===== config.mk =====
export PLATFORM = ihp-sg13g2
export DESIGN_NAME = trace_serializer
export DESIGN_NICKNAME = d
export VERILOG_FILES = /design/src/rtl/trace_serializer.sv
export SDC_FILE = /design/constraint.sdc
export NUM_CORES = 1
export LEC_CHECK = 0
export ABC_CLOCK_PERIOD_IN_PS = 2000
export BUFFER_PORTS_ARGS = -buffer_cell sg13g2_buf_2
export CORE_AREA = 30 30 184 187
export CTS_BUF_LIST = sg13g2_buf_16
export CTS_CLUSTER_SIZE = 6
export DETAILED_ROUTE_END_ITERATION = 6
export DIE_AREA = 0 0 214 217
export SYNTH_ARGS = -nofsm -noshare
export SYNTH_HDL_FRONTEND = slang
export SYNTH_SLANG_ARGS = --single-unit

===== constraint.sdc =====
create_clock -name CLK_I -period 2 [get_ports CLK_I]
set_clock_uncertainty 0.1 [all_clocks]
set_input_delay 0.4 -clock CLK_I [delete_from_list [all_inputs] [get_ports CLK_I]]
set_output_delay 0.4 -clock CLK_I [all_outputs]
set_load 0.03 [all_outputs]

===== src/rtl/trace_serializer.sv =====
// rtl/trace_serializer.sv - replays trace memory words as n-bit slices over a valid/ready stream
// Two word slots (active + prefetch) keep back-to-back words gapless.
module trace_serializer #(
  parameter int TRB_WIDTH       = 32,
  parameter int TRB_MAX_TRACES  = 8,
  parameter int TRB_NTRACE_BITS = 3
) (
  input  logic                       CLK_I,
  input  logic                       RST_NI,
  input  logic [TRB_NTRACE_BITS-1:0] EXP_TRACES_I,
  input  logic [TRB_WIDTH-1:0]       DATA_I,
  input  logic                       LOAD_PERM_I,
  output logic                       LOAD_O,
  output logic                       TRACE_VALID_O,
  input  logic                       TRACE_READY_I,
  output logic [TRB_MAX_TRACES-1:0]  TRACE_O
);

  localparam int PW = $clog2(TRB_WIDTH);
  localparam int MW = $clog2(TRB_MAX_TRACES);
  // Wide enough that pos + n never wraps before the end-of-word compare.
  localparam int CW = PW + 2;

  logic [TRB_WIDTH-1:0]      wreg, wreg_n, breg, breg_n, shifted;
  logic                      wvalid, wvalid_n, bvalid, bvalid_n, run;
  logic [PW-1:0]             pos, pos_n;
  logic [CW-1:0]             n_beat;
  logic [TRB_MAX_TRACES-1:0] trace_q, slice_n;
  logic                      fire, last, slot_free;

  always_comb begin
    n_beat = CW'(TRB_MAX_TRACES);
    if (int'(EXP_TRACES_I) < MW) n_beat = CW'(1) << EXP_TRACES_I;
  end

  assign fire      = wvalid & TRACE_READY_I;
  assign last      = fire & ((CW'(pos) + n_beat) >= CW'(TRB_WIDTH));
  assign slot_free = ~wvalid | last;
  assign LOAD_O    = run & LOAD_PERM_I & ~bvalid;

  always_comb begin
    wreg_n   = wreg;
    breg_n   = breg;
    wvalid_n = wvalid;
    bvalid_n = bvalid;
    pos_n    = pos;
    if (last) begin
      pos_n    = '0;
      wvalid_n = 1'b0;
    end else if (fire) begin
      pos_n = PW'(CW'(pos) + n_beat);
    end
    if (slot_free && bvalid) begin
      wreg_n   = breg;
      wvalid_n = 1'b1;
      bvalid_n = 1'b0;
    end
    if (LOAD_O) begin
      if (slot_free) begin
        wreg_n   = DATA_I;
        wvalid_n = 1'b1;
      end else begin
        breg_n   = DATA_I;
        bvalid_n = 1'b1;
      end
    end
  end

  // Slice for the next cycle; bits past the word end shift in as zero.
  always_comb begin
    shifted = wreg_n >> pos_n;
    slice_n = '0;
    for (int i = 0; i < TRB_MAX_TRACES; i++) begin
      slice_n[i] = shifted[i] & (CW'(i) < n_beat);
    end
  end

  always_ff @(posedge CLK_I or negedge RST_NI) begin
    if (!RST_NI) begin
      run     <= 1'b0;
      wreg    <= '0;
      breg    <= '0;
      wvalid  <= 1'b0;
      bvalid  <= 1'b0;
      pos     <= '0;
      trace_q <= '0;
    end else begin
      run    <= 1'b1;
      wreg   <= wreg_n;
      breg   <= breg_n;
      wvalid <= wvalid_n;
      bvalid <= bvalid_n;
      pos    <= pos_n;
      if (wvalid_n) trace_q <= slice_n;
    end
  end

  assign TRACE_VALID_O = wvalid;
  assign TRACE_O       = trace_q;

endmodule


==> impl_metrics.toml, run 1 <==
[worst_setup_path]
max_stage_delay_ps = 200
crit_fanout = 7
cp_num_buf_inv = 5
r2r_cells = 13
worstSetupPathType = "in -> reg"
cp-start-kind = "input pin"
crit_path_end_kind = "flip-flop"
rrSetupSlack_ps = -110
cp.depth = 14
worstPathRequired_ps = 2000
critical_path.most_common_cell = "o21ai_1"
crit_chain = "buf_16 -> o21ai_1 -> a221oi_1 -> buf_4 -> a21o_2 -> buf_8 -> buf_16 -> a22oi_1 -> o21ai_1 -> buf_1 -> mux4_1 -> mux2_1 -> a221oi_1 -> o21ai_1"
cp_slowest_cell = "a221oi_1"
crit_family = "compound AO/OA/AOI/OAI gates"
worst_ep_arrival_time_ps = 2140

[floorplan]
io_pins = 49
die-height_um = 217
num_rows = 41
die_area_mm2 = 0.04644
initial_core_util_pct = 43.74
core_area_mm2 = 0.02380
die_w_um = 214
n_tap_cell = 0

[logic_synthesis]
seq_area_frac_synth_pct = 37.64
synth.top_cells.by_area = "dfrbpq_1, mux2_1, mux4_1"
synth_cells = 651
synth_fp_nets = 690
synth_top_area_share_pct = 37.64
synth.most_common_cell = "dfrbpq_1"
synth_seq_cells = 80
yosys-top-cells-count = "dfrbpq_1, nand2_1, o21ai_1"
yosysWarningCount = 1
synth_flop_cell = "dfrbpq_1"
mappedNetlistArea_mm2 = 0.01041
yosys.area.top_type = "dfrbpq_1"
yosys.cell_types.count = 38
avgSynthCellArea_um2 = 16.00

[timing]
setup_viol_count_final = 8
fmaxAchievable_mhz = 466.7
slew_headroom_pct = 89.09
rsz0062_at_grt = "yes"
setup_slack_ps = -142.8
fin_crit_sh_pct = 107.1
fin_hold_ws_ps = 185.0
finalHoldViolCount = 0
tightest_slew_ps = 273.5
timing.final.max_slew_violations = 0
finalSetupTns_ps = -645.6
min_period_ps = 2143
drv_fanout = 1

[cells_and_area]
finalNonFillerCells = 939
area_delta_synth_final_pct = 30.35
diodes = 0
drive_gt1_share_pct = 17.78
nets = 980

[routing]
wl_per_cell_um = 28.90
viasPerCell = 6.585
drc = 0
drt_iter0_markers = 349
vias = 6183
postRouteAntennaNets = 0
dr.pass1.iters = 5
wl_mm = 27.14

[grt]
grt.overflow.total = 0
grt_pass1_vias = 6075
grt_pass1_wl_mm = 41.14
grt_usage_pct = 7.678
grt_max_degree = 17
antenna_found_initial = 0

[placement]
placement.io_buffers = 48
hpwl_mm = 21.60
gp_congestion = 0.5831
dp_cells = 881

[cts]
cts_made_buffers = 17
tritoncts = "built"
clock_path_buffers = 2
path_clk_slew_ps = 20
ctsHoldBuffers = 0
ctsRootBufferMaster = "buf_16"
cts.sinks = 80
htree_levels = 4
clk_latency_ps = 220

[min_path]
hp-class = "reg -> reg"
hold_depth = 2

[power]
p_seq_share_pct = 31.5
leakage_nw = 740.4
swShare_pct = 33.79
comb_power_share_pct = 52.5
p_sw_mw = 3.709
clockPowerShare_pct = 16.0
irDropWorstVdd_mv = 15.12
p_per_area_mw_per_mm2 = 808.7
intPower_mw = 7.268

[status]
run_status = "finished with violations"
failed_checks = "max-fanout violations, negative setup slack"

[job]
max_cap_violations = 0
cells by family (layout without fill, tap and decap cells):
logic type / after synthesis / count (layout) / share of synthesized area [%]
other: 1 / 1 / 0.06971
buffers and inverters: 95 / 383 / 9.045
XOR/XNOR: 2 / 2 / 0.2788
AND/OR/NAND/NOR: 242 / 242 / 21.12
AO/OA/AOI/OAI: 165 / 165 / 17.08
multiplexers: 66 / 66 / 14.76
flip-flops: 80 / 80 / 37.64
flip-flops by register name (all words and copies together) (netlist names):
signal	count
pos	5
TRACE_VALID_O	1
wreg	32
run	1
bvalid	1
TRACE_O	8
breg	32
layout make-up:
class | instances | area [um2]
flip-flops and latches | 80 | 3923
multi-input cells | 475 | 5587
repair buffers | 331 | 3070
clock buffers | 17 | 771.1
fillers | 1289 | 10230
tie cells | 1 | 7.258
inverters | 35 | 215.9
metrics by stage:
stage	utilization, %	setup WS (ps)	power [mW]	instance area (um2)
after floorplan	-	0.2039	6.843	10430
after detailed placement	51.43	-418.9	8.692	12240
after global routing	57.02	-256.9	11.54	13570
final	57.02	-142.8	10.98	13570
after CTS	55.94	-70.15	10.70	13320
after global placement	51.43	-355.6	8.584	12240
metal layers:
layer	wire length [um]	vias up	global-route usage (%)	part of all wire (%)
Metal1	-	3015	-	-
Metal4	1847	11	0.4168	6.8
Metal5	54	-	0	0.20
Metal2	13610	2870	18.84	50
Metal3	11620	287	12.12	43
power groups by stage:
stage | registers [mW] | clock network [mW] | logic [mW]
2_1_floorplan | 3.43 | 0 | 3.41
3_3_place_gp | 3.45 | 0 | 5.13
3_5_place_dp | 3.46 | 0 | 5.23
4_1_cts | 3.46 | 1.77 | 5.47
5_1_grt | 3.50 | 1.83 | 6.20
6_report | 3.46 | 1.75 | 5.77
what timing repair did:
item | in CTS | in global routing
resized for setup | 22 | 24
endpoints found under the setup margin | 8 | 8
setup buffers | 25 | 20
pin swaps | 19 | 33
path summary, 6_finish.rpt:
kind / start / endpoint
setup / recovery: EXP_TRACES_I[1] / TRACE_O[7]
hold / removal: TRACE_O[7] / TRACE_O[7]
setup reg to reg: pos[0] / TRACE_O[7]
hold reg to reg: TRACE_O[7] / TRACE_O[7]
max in group asynchronous: RST_NI / wreg[0]
min in group asynchronous: RST_NI / wreg[21]
worst register-to-register path, stage delays in order, from the launching register on:
cell and delay, ps:
dfrbpq_2 180, o21ai_1 140, a221oi_1 120, buf_4 120, a21o_2 180, buf_8 100
buf_16 80, a22oi_1 80, o21ai_1 160, buf_1 110, mux4_1 190, mux2_1 120
a221oi_1 200, o21ai_1 80
placed cells by master, fill, tap and decap left out, drive strengths merged:
cell type,n
a21o,14
a21oi,19
a221oi,28
a22oi,44
and2,29
and3,15
and4,4
buf,348
dfrbpq,80
inv,35
mux2,49
mux4,17
nand2,66
nand2b,8
nand3,24
nand3b,15
nand4,9
nor2,32
nor2b,17
nor3,9
o21ai,60
or2,10
or3,3
or4,1
tiehi,1
xnor2,1
xor2,1
Note: power is estimated with default switching activity, not from simulation.
==> inputs of run 2 (changes only) <==
--- a/config.mk
+++ b/config.mk
@@ -5,13 +5,16 @@
 export SDC_FILE = /design/constraint.sdc
 export NUM_CORES = 1
 export LEC_CHECK = 0
+export ABC_AREA = 1
 export ABC_CLOCK_PERIOD_IN_PS = 2000
 export BUFFER_PORTS_ARGS = -buffer_cell sg13g2_buf_2
-export CORE_AREA = 30 30 184 187
+export CORE_AREA = 30 30 178 181
 export CTS_BUF_LIST = sg13g2_buf_16
 export CTS_CLUSTER_SIZE = 6
 export DETAILED_ROUTE_END_ITERATION = 6
-export DIE_AREA = 0 0 214 217
+export DIE_AREA = 0 0 208 211
+export HOLD_SLACK_MARGIN = 0.08
+export PLACE_DENSITY = 0.65
 export SYNTH_ARGS = -nofsm -noshare
 export SYNTH_HDL_FRONTEND = slang
 export SYNTH_SLANG_ARGS = --single-unit
==> impl_metrics.toml, run 2 <==
[worst_setup_path]
worstPathRequired_ps = 2010
worstSetupPathType = "in -> reg"
worst_ep_arrival_time_ps = 2190
cp-start-kind = "input pin"
crit_path_end_kind = "flip-flop"
crit_fanout = 4

[floorplan]
initial_core_util_pct = 44.39
core_area_mm2 = 0.02172
io_pins = 49
die_w_um = 208
num_rows = 39
n_tap_cell = 0
die_area_mm2 = 0.04389
die-height_um = 211

[routing]
postRouteAntennaNets = 0
drc = 0
vias = 5221
wl_mm = 22.65
wl_per_cell_um = 26.22
dr.pass1.iters = 4
drt_iter0_markers = 293
viasPerCell = 6.043

[timing]
tightest_slew_ps = 261.0
rsz0062_at_grt = "yes"
min_period_ps = 2178
setup_slack_ps = -177.9
fin_crit_sh_pct = 108.9
fmaxAchievable_mhz = 459.2
setup_viol_count_final = 8
drv_fanout = 1
finalHoldViolCount = 0
slew_headroom_pct = 89.59
timing.final.max_slew_violations = 0

[logic_synthesis]
synth_top_area_share_pct = 40.64
yosys.cell_types.count = 30
yosys.area.top_type = "dfrbpq_1"
yosysWarningCount = 1
synth_seq_cells = 80
synth_flop_cell = "dfrbpq_1"
synth_cells = 680
mappedNetlistArea_mm2 = 0.009644
avgSynthCellArea_um2 = 14.18
seq_area_frac_synth_pct = 40.64
yosys-top-cells-count = "nand2_1, nand3_1, dfrbpq_1"
synth.most_common_cell = "nand2_1"
synth_fp_nets = 719
synth.top_cells.by_area = "dfrbpq_1, nand3_1, nand2_1"

[cts]
htree_levels = 4
ctsHoldBuffers = 0
cts_made_buffers = 17
clk_latency_ps = 220
ctsRootBufferMaster = "buf_16"
path_clk_slew_ps = 30
clock_path_buffers = 2
tritoncts = "built"
cts.sinks = 80

[placement]
gp_congestion = 0.5337
hpwl_mm = 18.41
placement.io_buffers = 48
dpl_cell_area_mm2 = 0.01092

[cells_and_area]
final_common_cell = "nand2_1"
final_cell_mix = "nand2_1, nand3_1, buf_1"
area_delta_synth_final_pct = 25.00
multi_input_area_mm2 = 0.004915
drive_gt1_share_pct = 26.27
nets = 905
final_area_mm2 = 0.01205
diodes = 0
nFillCells = 1232
regArea_mm2 = 0.003919

[grt]
grt_max_degree = 17
grt_usage_pct = 6.970
grt_pass1_wl_mm = 35.09
grt_pass1_vias = 5248
grt.overflow.total = 0
antenna_found_initial = 0

[status]
failed_checks = "max-fanout violations, negative setup slack"
run_status = "finished with violations"

[power]
irDropWorstVdd_mv = 50.62
p_per_area_mw_per_mm2 = 796.2
leakage_nw = 689.4
total_power_mw = 9.598

[job]
max_cap_violations = 0

[min_path]
hp-class = "reg -> reg"
[run 2: cell types whose count changed in the layout (fill, tap and decap cells not counted), moves of 12 or more]
cell / change
nand3_1: +133
buf_1: -111
nand2_1: +107
nand2_2: +66
o21ai_1: -54
a22oi_1: -44
a221oi_1: -28
and2_1: -26
mux2_1: -25
buf_2: -18
mux4_1: -17
nand3b_1: -15
nor2b_1: -13
and3_1: -12
[run 2: routing by layer]
metal   wire (um)  GRT usage [%]  vias up
Metal4       1095         0.2467        4
Metal2      11790          17.23     2353
Metal3       9738          11.00      186
Metal5         28              0        -
Metal1          -              -     2678
[run 2: cells by family after synthesis]
| family | after synthesis | synth area share, % |
|---|---|---|
| buffers and inverters | 73 | 9.520 |
| and+or+nand+nor | 451 | 39.77 |
| muxes | 24 | 4.516 |
| other | 1 | 0.07526 |
| DFF | 80 | 40.64 |
| AOI/OAI and AO/OA | 46 | 4.722 |
| xor gates and xnor gates | 5 | 0.7526 |
[run 2: final timing paths]
kind                            startpoint          to  slack, ps  cells after the start
setup / recovery           EXP_TRACES_I[1]  TRACE_O[1]       -180                     21
hold / removal                  TRACE_O[2]  TRACE_O[2]        190                      2
setup reg to reg                    pos[0]  TRACE_O[1]       -120                     21
hold reg to reg                 TRACE_O[2]  TRACE_O[2]        190                      2
max in group asynchronous           RST_NI    wreg[29]        770                      5
min in group asynchronous           RST_NI    breg[24]        340                      1
[run 2: final cells by class]
cell class	count	share of cell area (%)
Clock buffer	17	6.397
Inverter	33	1.626
Multi-Input combinational cell	526	40.77
Sequential cell	80	32.51
Tie cell	1	0.06020
Timing Repair Buffer	207	18.63
[run 2: power breakdown]
part,internal (mW),switching [mW]
clock,1.22,0.522
combinational,1.88,2.57
sequential,3.19,0.225
total,6.28,3.31
[run 2: through the flow]
step | instances | hold WS (ps) | utilization [%] | worst slack, ps | setup TNS, ps
final | 864 | 192.2 | 55.49 | -177.9 | -1263
after global routing | 864 | 215.0 | 55.49 | -288.7 | -1977
after CTS | 858 | 199.2 | 54.89 | -126.1 | -710.3
after detailed placement | 829 | 186.7 | 50.28 | -438.2 | -5391
after global placement | 828 | 186.8 | 50.25 | -347.7 | -3207
after floorplan | 680 | 181.5 | - | -81.96 | -471.9
[run 2: timing repair]
item,CTS,global route
pin swaps,19,23
setup buffers,12,7
gates resized for setup,23,23
setup endpoints to repair,8,23
[run 2: worst max-delay path: stages]
cell	delay, ps
buf_16	60
nor2_2	60
nand3_1	120
o21ai_1	180
nand2_2	90
nand2_2	40
nand3_1	70
buf_4	100
nand2_2	60
buf_2	120
buf_2	100
nand3_1	110
nand3_1	100
nand2_2	80
nand3_1	80
nand2_2	90
a21oi_1	90
nand2_1	80
a21oi_2	90
nand2_2	60
nand2_2	30
==> inputs of run 3 (changes only) <==
==> config.mk (replaced) <==
export PLATFORM = ihp-sg13g2
export DESIGN_NAME = trace_serializer
export DESIGN_NICKNAME = d
export VERILOG_FILES = /design/src/rtl/trace_serializer.sv
export SDC_FILE = /design/constraint.sdc
export NUM_CORES = 1
export LEC_CHECK = 0
export BUFFER_PORTS_ARGS = -buffer_cell sg13g2_buf_2
export CORE_AREA = 30 30 184 187
export CTS_BUF_LIST = sg13g2_buf_16
export CTS_CLUSTER_SIZE = 6
export DETAILED_ROUTE_END_ITERATION = 6
export DIE_AREA = 0 0 214 217
export HOLD_SLACK_MARGIN = 0.08
export PLACE_DENSITY = 0.75
export SYNTH_ARGS = -nofsm -noshare
export SYNTH_HDL_FRONTEND = slang
export SYNTH_SLANG_ARGS = --single-unit
==> impl_metrics.toml, run 3 (synthesized netlist as in run 1, its figures left out) <==
[floorplan]
die_w_um = 214
io_pins = 49
die-height_um = 217
die_area_mm2 = 0.04644
num_rows = 41
initial_core_util_pct = 43.74
core_area_mm2 = 0.02380
n_tap_cell = 0

[worst_setup_path]
r2r_cells = 13
crit_chain = "buf_16 -> o21ai_1 -> a221oi_1 -> buf_8 -> buf_8 -> o21ai_1 -> buf_1 -> o21ai_1 -> or2_1 -> mux4_1 -> buf_1 -> a22oi_1 -> and4_1 -> a221oi_1"
crit_path_end_kind = "flip-flop"
max_stage_delay_ps = 220
critical_path.most_common_cell = "o21ai_1"
worstSetupPathType = "in -> reg"
crit_fanout = 7
rrSetupSlack_ps = -30
crit_path_start = "EXP_TRACES_I[1]"
cp_slowest_cell = "mux4_1"
crit_family = "compound AO/OA/AOI/OAI gates"
worstPathRequired_ps = 1990
cp_num_buf_inv = 5
cp-start-kind = "input pin"
worst_ep_arrival_time_ps = 2080
r2r_end = "TRACE_O[3]"
cp.depth = 14
regToRegStartpoint = "pos[2]"

[cts]
clock_path_buffers = 2
ctsHoldBuffers = 0
cts.sinks = 80
clk_latency_ps = 220
cts_made_buffers = 17
htree_levels = 4
path_clk_slew_ps = 20
ctsRootBufferMaster = "buf_16"
tritoncts = "built"

[min_path]
hp-class = "reg -> reg"
hp-start = "breg[27]"
min_to = "breg[27]"
hold_depth = 2

[placement]
place_ws_ps = -357.7
dp_cells = 892
hpwl_mm = 22.10
gp_congestion = 0.5165
placement.io_buffers = 48

[timing]
finalHoldViolCount = 0
fmaxAchievable_mhz = 479.6
drv_fanout = 1
min_period_ps = 2085
fin_crit_sh_pct = 104.3
fin_hold_ws_ps = 184.4
slew_headroom_pct = 85.20
timing.final.max_slew_violations = 0
setup_slack_ps = -85.27
tightest_slew_ps = 371.1
rsz0062_at_grt = "yes"
setup_viol_count_final = 8

[routing]
wl_per_cell_um = 29.99
wl_metal3_mm = 11.72
wl_metal2_mm = 13.36
drt_iter0_markers = 537
vias = 6524
wl_mm = 28.34
drc = 0
postRouteAntennaNets = 0
routed.top_layer = "Metal5"
dr.pass1.iters = 5
viasPerCell = 6.904
wl_metal4_mm = 3.128

[cells_and_area]
diodes = 0
nFillCells = 1230
final_cell_mix = "buf_1, buf_2, dfrbpq_1"
finalNonFillerCells = 945
final_common_cell = "buf_1"
area_delta_synth_final_pct = 30.56
drive_gt1_share_pct = 17.67
utilization_pct = 57.11
nets = 986

[power]
intPower_mw = 7.262
comb_power_share_pct = 52.7
swShare_pct = 34.00
p_seq_share_pct = 31.4
leakage_nw = 753.2
p_sw_mw = 3.741
total_power_mw = 11.00
irDropWorstVdd_mv = 14.96
clockPowerShare_pct = 15.9
p_per_area_mw_per_mm2 = 809.3

[grt]
grt_pass1_vias = 6242
antenna_found_initial = 0
grt_pass1_wl_mm = 43.08
grt_usage_pct = 8.026
grt_max_degree = 17
grt.overflow.total = 0

[status]
run_status = "finished with violations"
failed_checks = "max-fanout violations, negative setup slack"

[job]
max_cap_violations = 0
==> run 3: changes by cell type in the layout (fill, tap and decap cells not counted), sizes merged, moves of 11 or more <==
| cell | previous run | this run |
|---|---|---|
| a21o | 3 | 14 |
| a21oi | 37 | 19 |
| mux4 | 0 | 17 |
| a22oi | 0 | 44 |
| nand3 | 157 | 24 |
| nor2b | 3 | 17 |
| nand3b | 0 | 15 |
| o21ai | 6 | 60 |
| nand2 | 239 | 66 |
| and2 | 1 | 29 |
| a221oi | 0 | 28 |
| mux2 | 24 | 49 |
| and3 | 1 | 15 |
| buf | 224 | 354 |
==> run 3: through the flow <==
stage	setup TNS, ps	cell area (um2)
after CTS	-78.31	13520
after global placement	-1770	12350
after detailed placement	-2564	12350
final	-564.0	13600
after floorplan	0	10430
after global routing	-1113	13600
==> run 3: final cells by class <==
| type | count | area, um2 | area share (%) |
|---|---|---|---|
| multi-input combinational | 475 | 5577 | 41.02 |
| inverter | 35 | 217.7 | 1.601 |
| sequential | 80 | 3921 | 28.84 |
| tie | 1 | 7.258 | 0.05338 |
| clock buffer | 17 | 771.1 | 5.672 |
| timing repair buffer | 337 | 3101 | 22.81 |
==> run 3: power groups by stage <==
stage | clock network [mW] | registers [mW] | logic (mW)
floorplan | 0 | 3.43 | 3.41
global placement | 0 | 3.44 | 5.15
detailed placement | 0 | 3.46 | 5.30
CTS | 1.76 | 3.46 | 5.59
global route | 1.82 | 3.51 | 6.24
finish | 1.75 | 3.46 | 5.80
==> run 3: worst register-to-register path, stage by stage, from the launching register on <==
cell	delay (ps)
dfrbpq_2	200
o21ai_1	70
a221oi_1	220
buf_8	150
buf_8	90
o21ai_1	110
buf_1	100
o21ai_1	140
or2_1	130
buf_2	120
nand3_1	90
a221oi_1	170
o21ai_1	100
a22oi_1	110
==> run 3: timing repair <==
item,CTS,global route
endpoints found under the setup margin,8,9
setup buffers,30,9
pin swaps,28,17
resized for setup,23,12
==> run 3: how the worst max path moves through the flow <==
stage / to / slack [ps]
global placement: TRACE_O[7] / -260
CTS: TRACE_O[3] / -20
floorplan: TRACE_O[6] / 0.2
detailed placement: TRACE_O[5] / -360
global route: TRACE_O[5] / -180
finish: TRACE_O[4] / -90
==> run 3: layer usage <==
| metal | global-route usage, % | vias up |
|---|---|---|
| Metal5 | 0 | - |
| Metal4 | 0.6484 | 14 |
| Metal3 | 12.13 | 501 |
| Metal2 | 20.16 | 2978 |
| Metal1 | - | 3031 |
